**config.mk**
```make
export PLATFORM = ihp-sg13g2
export DESIGN_NAME = inst_fetch_queue
export DESIGN_NICKNAME = d
export VERILOG_FILES = /design/src/rtl/fetch_pkg.sv /design/src/rtl/pc_sync_fifo.sv /design/src/rtl/inst_fetch_queue.sv
export SDC_FILE = /design/constraint.sdc
export NUM_CORES = 1
export LEC_CHECK = 0
export BUFFER_PORTS_ARGS = -buffer_cell sg13g2_buf_2
export CAP_MARGIN = 10
export CORE_ASPECT_RATIO = 0.8
export CORE_UTILIZATION = 55
export DETAILED_ROUTE_END_ITERATION = 16
export PLACE_DENSITY = 0.77
export SLEW_MARGIN = 20
export SYNTH_ARGS = -nofsm -noshare
export SYNTH_HDL_FRONTEND = slang
export SYNTH_SLANG_ARGS = --single-unit
```
**constraint.sdc**
```tcl
create_clock -name clk -period 4.4 [get_ports clk]
set_input_delay 1.1 -clock clk [delete_from_list [all_inputs] [get_ports clk]]
set_output_delay 1.1 -clock clk [all_outputs]
set_load 0.005 [all_outputs]
```
**src/rtl/fetch_pkg.sv**
```systemverilog
// Shared definitions for the instruction-fetch stage: halt opcode, default
// geometry, queue-entry layout and the fetch control states.
package fetch_pkg;

    localparam logic [5:0] OPC_HALT     = 6'b111111;
    localparam int         PC_W_DEF     = 8;
    localparam int         RESET_PC_DEF = 11;

    typedef struct packed {
        logic [31:0]         instr;
        logic [PC_W_DEF-1:0] pc;
    } fetch_entry_t;

    // BOOT idles the first cycle after reset so requests never start while rst is high.
    typedef enum logic [1:0] {
        ST_BOOT,
        ST_FETCH,
        ST_HALTED
    } fetch_state_t;

    function automatic logic is_halt(input logic [5:0] opcode);
        return opcode == OPC_HALT;
    endfunction

endpackage

```
**src/rtl/pc_sync_fifo.sv**
```systemverilog
// Small circular prefetch buffer with synchronous flush. The head entry is held
// in a register so the consumer sees a stable, glitch-free word and PC.
module pc_sync_fifo #(
    parameter int DEPTH = 4,
    parameter int W     = 40,
    localparam int PTR_W = (DEPTH > 1) ? $clog2(DEPTH) : 1,
    localparam int CNT_W = $clog2(DEPTH + 1)
) (
    input  logic             clk,
    input  logic             rst,
    input  logic             flush,
    input  logic             push,
    input  logic [W-1:0]     push_data,
    input  logic             pop,
    output logic [W-1:0]     head_data,
    output logic [CNT_W-1:0] count
);

    logic [W-1:0]     mem [DEPTH];
    logic [PTR_W-1:0] rd_ptr_reg, rd_ptr_next;
    logic [PTR_W-1:0] wr_ptr_reg, wr_ptr_next;
    logic [CNT_W-1:0] count_reg, count_next, remain;
    logic [W-1:0]     head_reg, head_next;
    logic             pop_eff;

    always_comb begin
        pop_eff     = pop && (count_reg != '0);
        remain      = count_reg - CNT_W'(pop_eff);
        rd_ptr_next = rd_ptr_reg;
        wr_ptr_next = wr_ptr_reg;
        count_next  = count_reg;
        head_next   = head_reg;
        if (flush) begin
            rd_ptr_next = '0;
            wr_ptr_next = '0;
            count_next  = '0;
            head_next   = '0;
        end else begin
            if (pop_eff) rd_ptr_next = rd_ptr_reg + PTR_W'(1);
            if (push)    wr_ptr_next = wr_ptr_reg + PTR_W'(1);
            count_next = remain + CNT_W'(push);
            // A word pushed into an emptying queue bypasses the array straight to the head.
            if (count_next == '0)
                head_next = '0;
            else if (remain == '0)
                head_next = push_data;
            else
                head_next = mem[rd_ptr_next];
        end
    end

    always_ff @(posedge clk) begin
        if (push && !flush) mem[wr_ptr_reg] <= push_data;
    end

    always_ff @(posedge clk or posedge rst) begin
        if (rst) begin
            rd_ptr_reg <= '0;
            wr_ptr_reg <= '0;
            count_reg  <= '0;
            head_reg   <= '0;
        end else begin
            rd_ptr_reg <= rd_ptr_next;
            wr_ptr_reg <= wr_ptr_next;
            count_reg  <= count_next;
            head_reg   <= head_next;
        end
    end

    assign head_data = head_reg;
    assign count     = count_reg;

endmodule

```
**src/rtl/inst_fetch_queue.sv**
```systemverilog
// Fetch stage: owns the PC, issues single-outstanding reads to a 1-cycle
// instruction memory and queues the returned words for decode.
module inst_fetch_queue
    import fetch_pkg::*;
#(
    parameter int PC_W     = PC_W_DEF,
    parameter int DEPTH    = 4,
    parameter int RESET_PC = RESET_PC_DEF
) (
    input  logic            clk,
    input  logic            rst,
    output logic            imem_req,
    output logic [PC_W-1:0] imem_addr,
    input  logic [31:0]     imem_rdata,
    input  logic            redirect_valid,
    input  logic [PC_W-1:0] redirect_pc,
    output logic            inst_valid,
    output logic [31:0]     inst_out,
    output logic [PC_W-1:0] inst_pc,
    input  logic            inst_ready,
    output logic            halted
);

    localparam int CNT_W = $clog2(DEPTH + 1);
    localparam int ENT_W = 32 + PC_W;

    fetch_state_t    state_reg, state_next;
    logic [PC_W-1:0] fetch_pc_reg, fetch_pc_next;
    logic [PC_W-1:0] inflight_pc_reg;
    logic            epoch_reg, inflight_reg, inflight_epoch_reg;
    logic [CNT_W-1:0] fifo_count;
    logic [CNT_W:0]  occupancy;
    logic [ENT_W-1:0] head_data;
    logic            resp_push, resp_halt, issue;

    // A response that lands during a redirect belongs to the old stream.
    assign resp_push = inflight_reg && (inflight_epoch_reg == epoch_reg) && !redirect_valid;
    assign resp_halt = resp_push && is_halt(imem_rdata[31:26]);
    assign occupancy = {1'b0, fifo_count} + {{CNT_W{1'b0}}, inflight_reg};
    // Counting the in-flight word keeps a free slot for every outstanding response.
    assign issue = (state_reg == ST_FETCH) && !redirect_valid && !resp_halt
                && (occupancy < (CNT_W + 1)'(DEPTH));

    always_comb begin
        state_next    = state_reg;
        fetch_pc_next = fetch_pc_reg;
        if (redirect_valid) begin
            state_next    = ST_FETCH;
            fetch_pc_next = redirect_pc;
        end else begin
            case (state_reg)
                ST_BOOT:  state_next = ST_FETCH;
                ST_FETCH: if (resp_halt) state_next = ST_HALTED;
                default:  state_next = state_reg;
            endcase
            if (issue) fetch_pc_next = fetch_pc_reg + PC_W'(1);
        end
    end

    always_ff @(posedge clk or posedge rst) begin
        if (rst) begin
            state_reg          <= ST_BOOT;
            fetch_pc_reg       <= PC_W'(RESET_PC);
            epoch_reg          <= 1'b0;
            inflight_reg       <= 1'b0;
            inflight_pc_reg    <= '0;
            inflight_epoch_reg <= 1'b0;
        end else begin
            state_reg    <= state_next;
            fetch_pc_reg <= fetch_pc_next;
            epoch_reg    <= epoch_reg ^ redirect_valid;
            inflight_reg <= issue;
            if (issue) begin
                inflight_pc_reg    <= fetch_pc_reg;
                inflight_epoch_reg <= epoch_reg;
            end
        end
    end

    pc_sync_fifo #(
        .DEPTH (DEPTH),
        .W     (ENT_W)
    ) u_fifo (
        .clk       (clk),
        .rst       (rst),
        .flush     (redirect_valid),
        .push      (resp_push),
        .push_data ({imem_rdata, inflight_pc_reg}),
        .pop       (inst_ready),
        .head_data (head_data),
        .count     (fifo_count)
    );

    assign imem_req   = issue;
    assign imem_addr  = issue ? fetch_pc_reg : '0;
    assign inst_valid = (fifo_count != '0);
    assign inst_out   = head_data[ENT_W-1:PC_W];
    assign inst_pc    = head_data[PC_W-1:0];
    assign halted     = (state_reg == ST_HALTED);

endmodule

```
==> results of run 1 <==
-- worst reg2reg max path, stage by stage, from the launching register on --
cell and delay (ps):
dfrbpq_1 220, xor2_1 180, nor2_1 230, buf_1 180
nand2_1 130, nor2_2 260, buf_2 250, buf_1 280
mux2_1 220
-- power by group through the flow --
stage	clock, mW	sequential, mW	combinational (mW)
5_1_grt	1.89	3.90	0.900
4_1_cts	1.82	3.86	0.821
3_3_place_gp	0	3.87	0.787
2_1_floorplan	0	3.80	0.674
6_report	1.81	3.86	0.815
3_5_place_dp	0	3.88	0.810
-- cells in the mapped netlist (5+ instances only) --
master,number,area [um2]
dfrbpq_1,228,11200
mux2_1,162,2940
o21ai_1,93,844
nand3_1,87,789
inv_1,52,283
a21o_1,50,635
a21oi_1,48,435
nand2_1,48,348
and3_1,42,533
buf_8,27,637
buf_2,25,227
buf_4,19,276
nor2_1,18,131
buf_1,15,109
and2_1,6,54.4
nand2b_1,6,54.4
nor4_1,5,54.4
-- layer usage --
layer | part of all wire | global-route usage
Metal3 | 0.47 | 0.151
Metal4 | 0.014 | 0
Metal5 | 0 | 0
Metal2 | 0.52 | 0.204
-- final cells by class --
type | instances | area, um2
tie cells | 160 | 1160
repair buffers | 196 | 1590
clock inverters | 1 | 10.9
multi-input cells | 603 | 7320
flip-flops and latches | 228 | 11200
inverters | 54 | 308
clock buffers | 41 | 1660
fillers | 1652 | 12300
-- kinds of logic after synthesis --
logic type                Yosys count  share of synthesized area
buffers and inverters             143                     0.0838
and+or+nand+nor                   234                      0.110
muxes                             166                      0.150
DFF                               228                      0.553
AOI/OAI and AO/OA                 197                     0.0984
other                               1                   0.000359
xor gates and xnor gates            6                    0.00431
-- final timing paths --
path	endpoint	depth (start not counted)	start
max in group asynchronous	u_fifo.head_data[35]$_DFF_PP0_	5	rst
max	imem_addr[4]	8	imem_rdata[28]
max reg2reg	u_fifo.mem[1][28]$_DFFE_PP_	8	epoch_reg$_DFF_PP0_
min	state_reg[1]$_DFFE_PP0P_	2	state_reg[1]$_DFFE_PP0P_
min in group asynchronous	state_reg[0]$_DFFE_PP0P_	2	rst
min reg2reg	state_reg[1]$_DFFE_PP0P_	2	state_reg[1]$_DFFE_PP0P_
==> flow_summary.json, run 1 <==
{
  "worstPathBufferInverterCount": 4,
  "synth_flop_cell": "dfrbpq_1",
  "drt.antenna.violating_nets": 0,
  "cp-end-kind": "output port",
  "fp.dieW_um": 249,
  "fp.dieH_um": 206,
  "hp-class": "reg -> reg",
  "place_ws_ps": 842,
  "routedLengthmetal2_um": 17700,
  "required_ps": 3300,
  "mostFrequentLayoutCell": "dfrbpq_1",
  "dr_total_vias": 7534,
  "run_status": "completed",
  "grt_pass1_vias": 8017,
  "tns_ps": 0,
  "cts_hold_buf": 0,
  "num_tap_cells": 0,
  "first_pass_grt_wire_length_um": 53800,
  "syn_area_per_cell_um2": 20.7,
  "setup.worst_path.start_class": "input port",
  "metal4RoutedLength_um": 471,
  "tightest_slew_ps": 592,
  "clk_path_buf_depth": 3,
  "fmax_ghz": 0.283,
  "grt_antenna_before_repair": 0,
  "placedCellCount": 1241,
  "initial_core_util": 0.568,
  "synth.ff_latch_count": 228,
  "synthesis.yosys.warnings": 1,
  "share_seq_of_total_power": 0.595,
  "most-common-layout-cells": "dfrbpq_1 (228), mux2_1 (162), tiehi (160)",
  "via_per_inst": 5.87,
  "grtUsageTotal": 0.0876,
  "numCtsBuffers": 38,
  "postCtsSetupBuffers": 0,
  "timing_worst_setup_path_type": "in -> out",
  "maximum_vdd_drop_mv": 7.33,
  "detailed_place.area_um2": 21600,
  "path_cells": "buf_2, nand4_1, nor4_2, or2_1, buf_1, inv_8, and2_2, buf_2",
  "max_flop_register": "u_fifo.mem",
  "setup_slack_reg_to_reg_ps": 2330,
  "leakage_nw": 927,
  "drive_gt1_frac": 0.118,
  "post_layout_nonfiller_instances": 1283,
  "area.growth.synth_to_final_pct": 15.1,
  "portBuffers": 94,
  "hold_worst_slack_ps": 305,
  "fin_max_slew_vios": 0,
  "power.switching_fraction": 0.176,
  "unrepaired_setup_endpoints_after_global_routing": "no",
  "clock_tree.htree_level_count": 3,
  "ioPinCount": 95,
  "power.share.clock": 0.279,
  "worst_clock_skew_ps": 8.33,
  "powerDensity_nw_per_um2": 279,
  "hpwlAfterDp_um": 25600,
  "timing.critical_path.mode_cell": "buf_2",
  "design.die.area_um2": 51400,
  "detail_route.first_pass.iterations": 4,
  "drv_fanout": 0,
  "insertedDiodeCount": 0,
  "cpPeakStageDelay_ps": 300,
  "core_area_um2": 35500,
  "critical_path_arrival_ps": 2430,
  "crit_family": "simple AND/OR/NAND/NOR gates",
  "syn-cell-area_um2": 20200,
  "p_comb_frac": 0.126,
  "number_of_gates_resized_after_cts": 0,
  "drt-initial-drc-count": 344,
  "gp_routability_congestion": 0.495,
  "worst_path_max_fanout": 8,
  "setup_viol": 0,
  "cp_slowest_cell": "nor4_2",
  "routed_wirelength_um": 34300,
  "path_clk_slew_ps": 30,
  "finish.net_count": 1325,
  "globalRoute.totalOverflow": 0,
  "grt_max_degree": 9,
  "postLayoutCellArea_um2": 23200,
  "tritoncts": "done",
  "detail_route.wl_per_cell_um": 26.7,
  "final_core_utilization": 0.654,
  "drcViolationCount": 0,
  "layout_setup_ws_ps": 868,
  "cts-root-buf": "buf_8",
  "worstSkewPairLatency_ps": 290,
  "period_share": 0.803,
  "postSynthCellCount": 975,
  "power.net_switching_mw": 1.14,
  "largest_register_ff_count": 160,
  "rows": 44,
  "max_slew_margin": 0.764,
  "metal3_length_um": 16100,
  "p_int_mw": 5.34,
  "minimum_clock_period_after_layout_ps": 3530,
  "p_total_mw": 6.48,
  "seq_area_frac_synth": 0.553,
  "synthDistinctLibCells": 38,
  "hold_viol": 0,
  "clkSinkCount": 228,
  "max_cap_viol_count": 0
}
Power figures use the tool's default switching activity.
==> run 2, diff against run 1 <==
--- a/config.mk
+++ b/config.mk
@@ -8,9 +8,9 @@
 export BUFFER_PORTS_ARGS = -buffer_cell sg13g2_buf_2
 export CAP_MARGIN = 10
 export CORE_ASPECT_RATIO = 0.8
-export CORE_UTILIZATION = 55
+export CORE_UTILIZATION = 54
 export DETAILED_ROUTE_END_ITERATION = 16
-export PLACE_DENSITY = 0.77
+export PLACE_DENSITY = 0.79
 export SLEW_MARGIN = 20
 export SYNTH_ARGS = -nofsm -noshare
 export SYNTH_HDL_FRONTEND = slang
==> constraint.sdc (replaced) <==
create_clock -name clk -period 3.18 [get_ports clk]
set_input_delay 0.795 -clock clk [delete_from_list [all_inputs] [get_ports clk]]
set_output_delay 0.795 -clock clk [all_outputs]
set_load 0.005 [all_outputs]
==> run 2 against run 1 <==
  * Die area grew 1.6%
  * Sequential power up 38%
  * Total power up 39%
  * Combinational power increased by 40%
  * Worst setup slack worse by 540 ps
  * Global-route usage is 0.19 points higher
  * Routed wire length grew 2.1%
  * Critical path depth unchanged
  * Core utilization fell by 1.7 points
  * Final cell count rose by 1.1%
  * Worst hold slack got worse by 8.9 ps
  * Register-to-register slack got worse by 980 ps
  * Largest cell class unchanged
  * Largest power group unchanged
  * Highest routed layer unchanged
==> flow_summary.json, run 2 (synthesized netlist as in run 1, its figures left out) <==
{
  "run_status": "completed",
  "setup.worst_path.start_class": "input port",
  "rows": 45,
  "gp_routability_congestion": 0.504,
  "num_tap_cells": 0,
  "cp_slowest_cell": "nor4_2",
  "cpPeakStageDelay_ps": 330,
  "grt_pass1_vias": 8158,
  "fp.dieH_um": 208,
  "grt_max_degree": 9,
  "clk_path_buf_depth": 3,
  "max_flop_register": "u_fifo.mem",
  "minimum_clock_period_after_layout_ps": 2850,
  "timing_worst_setup_path_type": "in -> out",
  "dr_total_vias": 7571,
  "clock_tree.htree_level_count": 3,
  "num-fill-cells": 1755,
  "hold_worst_slack_ps": 296,
  "via_per_inst": 5.84,
  "worst_clock_skew_ps": 10.5,
  "required_ps": 2380,
  "worstSkewPairLatency_ps": 290,
  "max_slew_margin": 0.750,
  "metal4RoutedLength_um": 367,
  "portBuffers": 94,
  "ioPinCount": 95,
  "routed_wirelength_um": 35000,
  "worst_path_max_fanout": 7,
  "mostFrequentLayoutCell": "dfrbpq_1",
  "sequential_cell_area_um2": 11200,
  "metal3_length_um": 16100,
  "detail_route.first_pass.iterations": 4,
  "first_pass_grt_wire_length_um": 55300,
  "path_cells": "buf_2, nand4_1, nor4_2, or2_1, buf_2, inv_8, and2_2, buf_2",
  "cts_hold_buf": 0,
  "hpwlAfterDp_um": 26300,
  "powerDensity_nw_per_um2": 386,
  "timing.critical_path.mode_cell": "buf_2",
  "unrepaired_setup_endpoints_after_global_routing": "no",
  "largest_register_ff_count": 160,
  "most-common-layout-cells": "dfrbpq_1 (228), mux2_1 (162), tiehi (160)",
  "cts-root-buf": "buf_8",
  "drcViolationCount": 0,
  "number_of_gates_resized_after_cts": 0,
  "multiInputGateArea_um2": 7320,
  "hp-class": "reg -> reg",
  "design.die.area_um2": 52200,
  "hold_viol": 0,
  "period_share": 0.896,
  "numCtsBuffers": 38,
  "maximum_vdd_drop_mv": 3.54,
  "critical_path_arrival_ps": 2060,
  "grtUsageTotal": 0.0895,
  "drt.antenna.violating_nets": 0,
  "core_area_um2": 36700,
  "clkSinkCount": 228,
  "fp.dieW_um": 251,
  "setup_viol": 0,
  "final_core_utilization": 0.637,
  "globalRoute.totalOverflow": 0,
  "postCtsSetupBuffers": 0,
  "tightest_slew_ps": 627,
  "drive_gt1_frac": 0.123,
  "drv_fanout": 0,
  "detail_route.wl_per_cell_um": 27.0,
  "finish.net_count": 1339,
  "leakage_nw": 992,
  "max_cap_viol_count": 0,
  "area.growth.synth_to_final_pct": 15.6,
  "drt-initial-drc-count": 386,
  "grt_antenna_before_repair": 0,
  "tns_ps": 0,
  "fmax_ghz": 0.351,
  "cp-end-kind": "output port",
  "insertedDiodeCount": 0,
  "fin_max_slew_vios": 0,
  "tritoncts": "done",
  "initial_core_util": 0.551,
  "routedLengthmetal2_um": 18500,
  "path_clk_slew_ps": 20
}
run 2: cell count changes in the layout (fill, tap and decap cells not counted):
cell	change
buf_2	+8
buf_1	+6
run 2: worst paths after layout:
| check | startpoint | endpoint | slack (ps) | cells after the start |
|---|---|---|---|---|
| worst max-delay path | imem_rdata[28] | imem_addr[4] | 330 | 8 |
| worst min-delay path | state_reg[1]$_DFFE_PP0P_ | state_reg[1]$_DFFE_PP0P_ | 300 | 2 |
| max in group asynchronous | rst | u_fifo.head_data[11]$_DFF_PP0_ | 1650 | 5 |
| min in group asynchronous | rst | u_fifo.head_data[28]$_DFF_PP0_ | 810 | 2 |
| worst max register to register | epoch_reg$_DFF_PP0_ | u_fifo.head_data[15]$_DFF_PP0_ | 1350 | 9 |
| worst min register to register | state_reg[1]$_DFFE_PP0P_ | state_reg[1]$_DFFE_PP0P_ | 300 | 2 |
run 2: worst max-delay path: cells and delay by family:
family,cells,cell delay (ps)
buf+inv,4,380
simple gates,4,880
run 2: routing by layer:
layer / up-vias / part of all wire / global-route usage
Metal1: 4041 / - / -
Metal2: 3437 / 0.53 / 0.211
Metal5: - / 0 / 0
Metal3: 93 / 0.46 / 0.152
Metal4: 0 / 0.010 / 0
run 2: power breakdown:
| part | total (mW) | switching, mW | internal [mW] |
|---|---|---|---|
| Clock | 2.52 | 0.848 | 1.67 |
| Combinational | 1.14 | 0.466 | 0.677 |
| Sequential | 5.34 | 0.293 | 5.05 |
run 2: layout make-up:
class,count,share of cell area
sequential,228,0.478
multi-input combinational,603,0.314
timing repair buffer,210,0.0733
clock buffer,41,0.0713
tie,160,0.0497
inverter,54,0.0132
clock inverter,1,0.000466
run 2: per-stage QoR:
step,power (mW),cell area (um2),cells,worst slack (ps)
2_1_floorplan,6.19,21300,1134,828
3_3_place_gp,6.44,21700,1255,367
3_5_place_dp,6.51,21700,1255,338
4_1_cts,9.03,23300,1297,333
5_1_grt,9.31,23300,1297,232
6_report,9.00,23300,1297,329
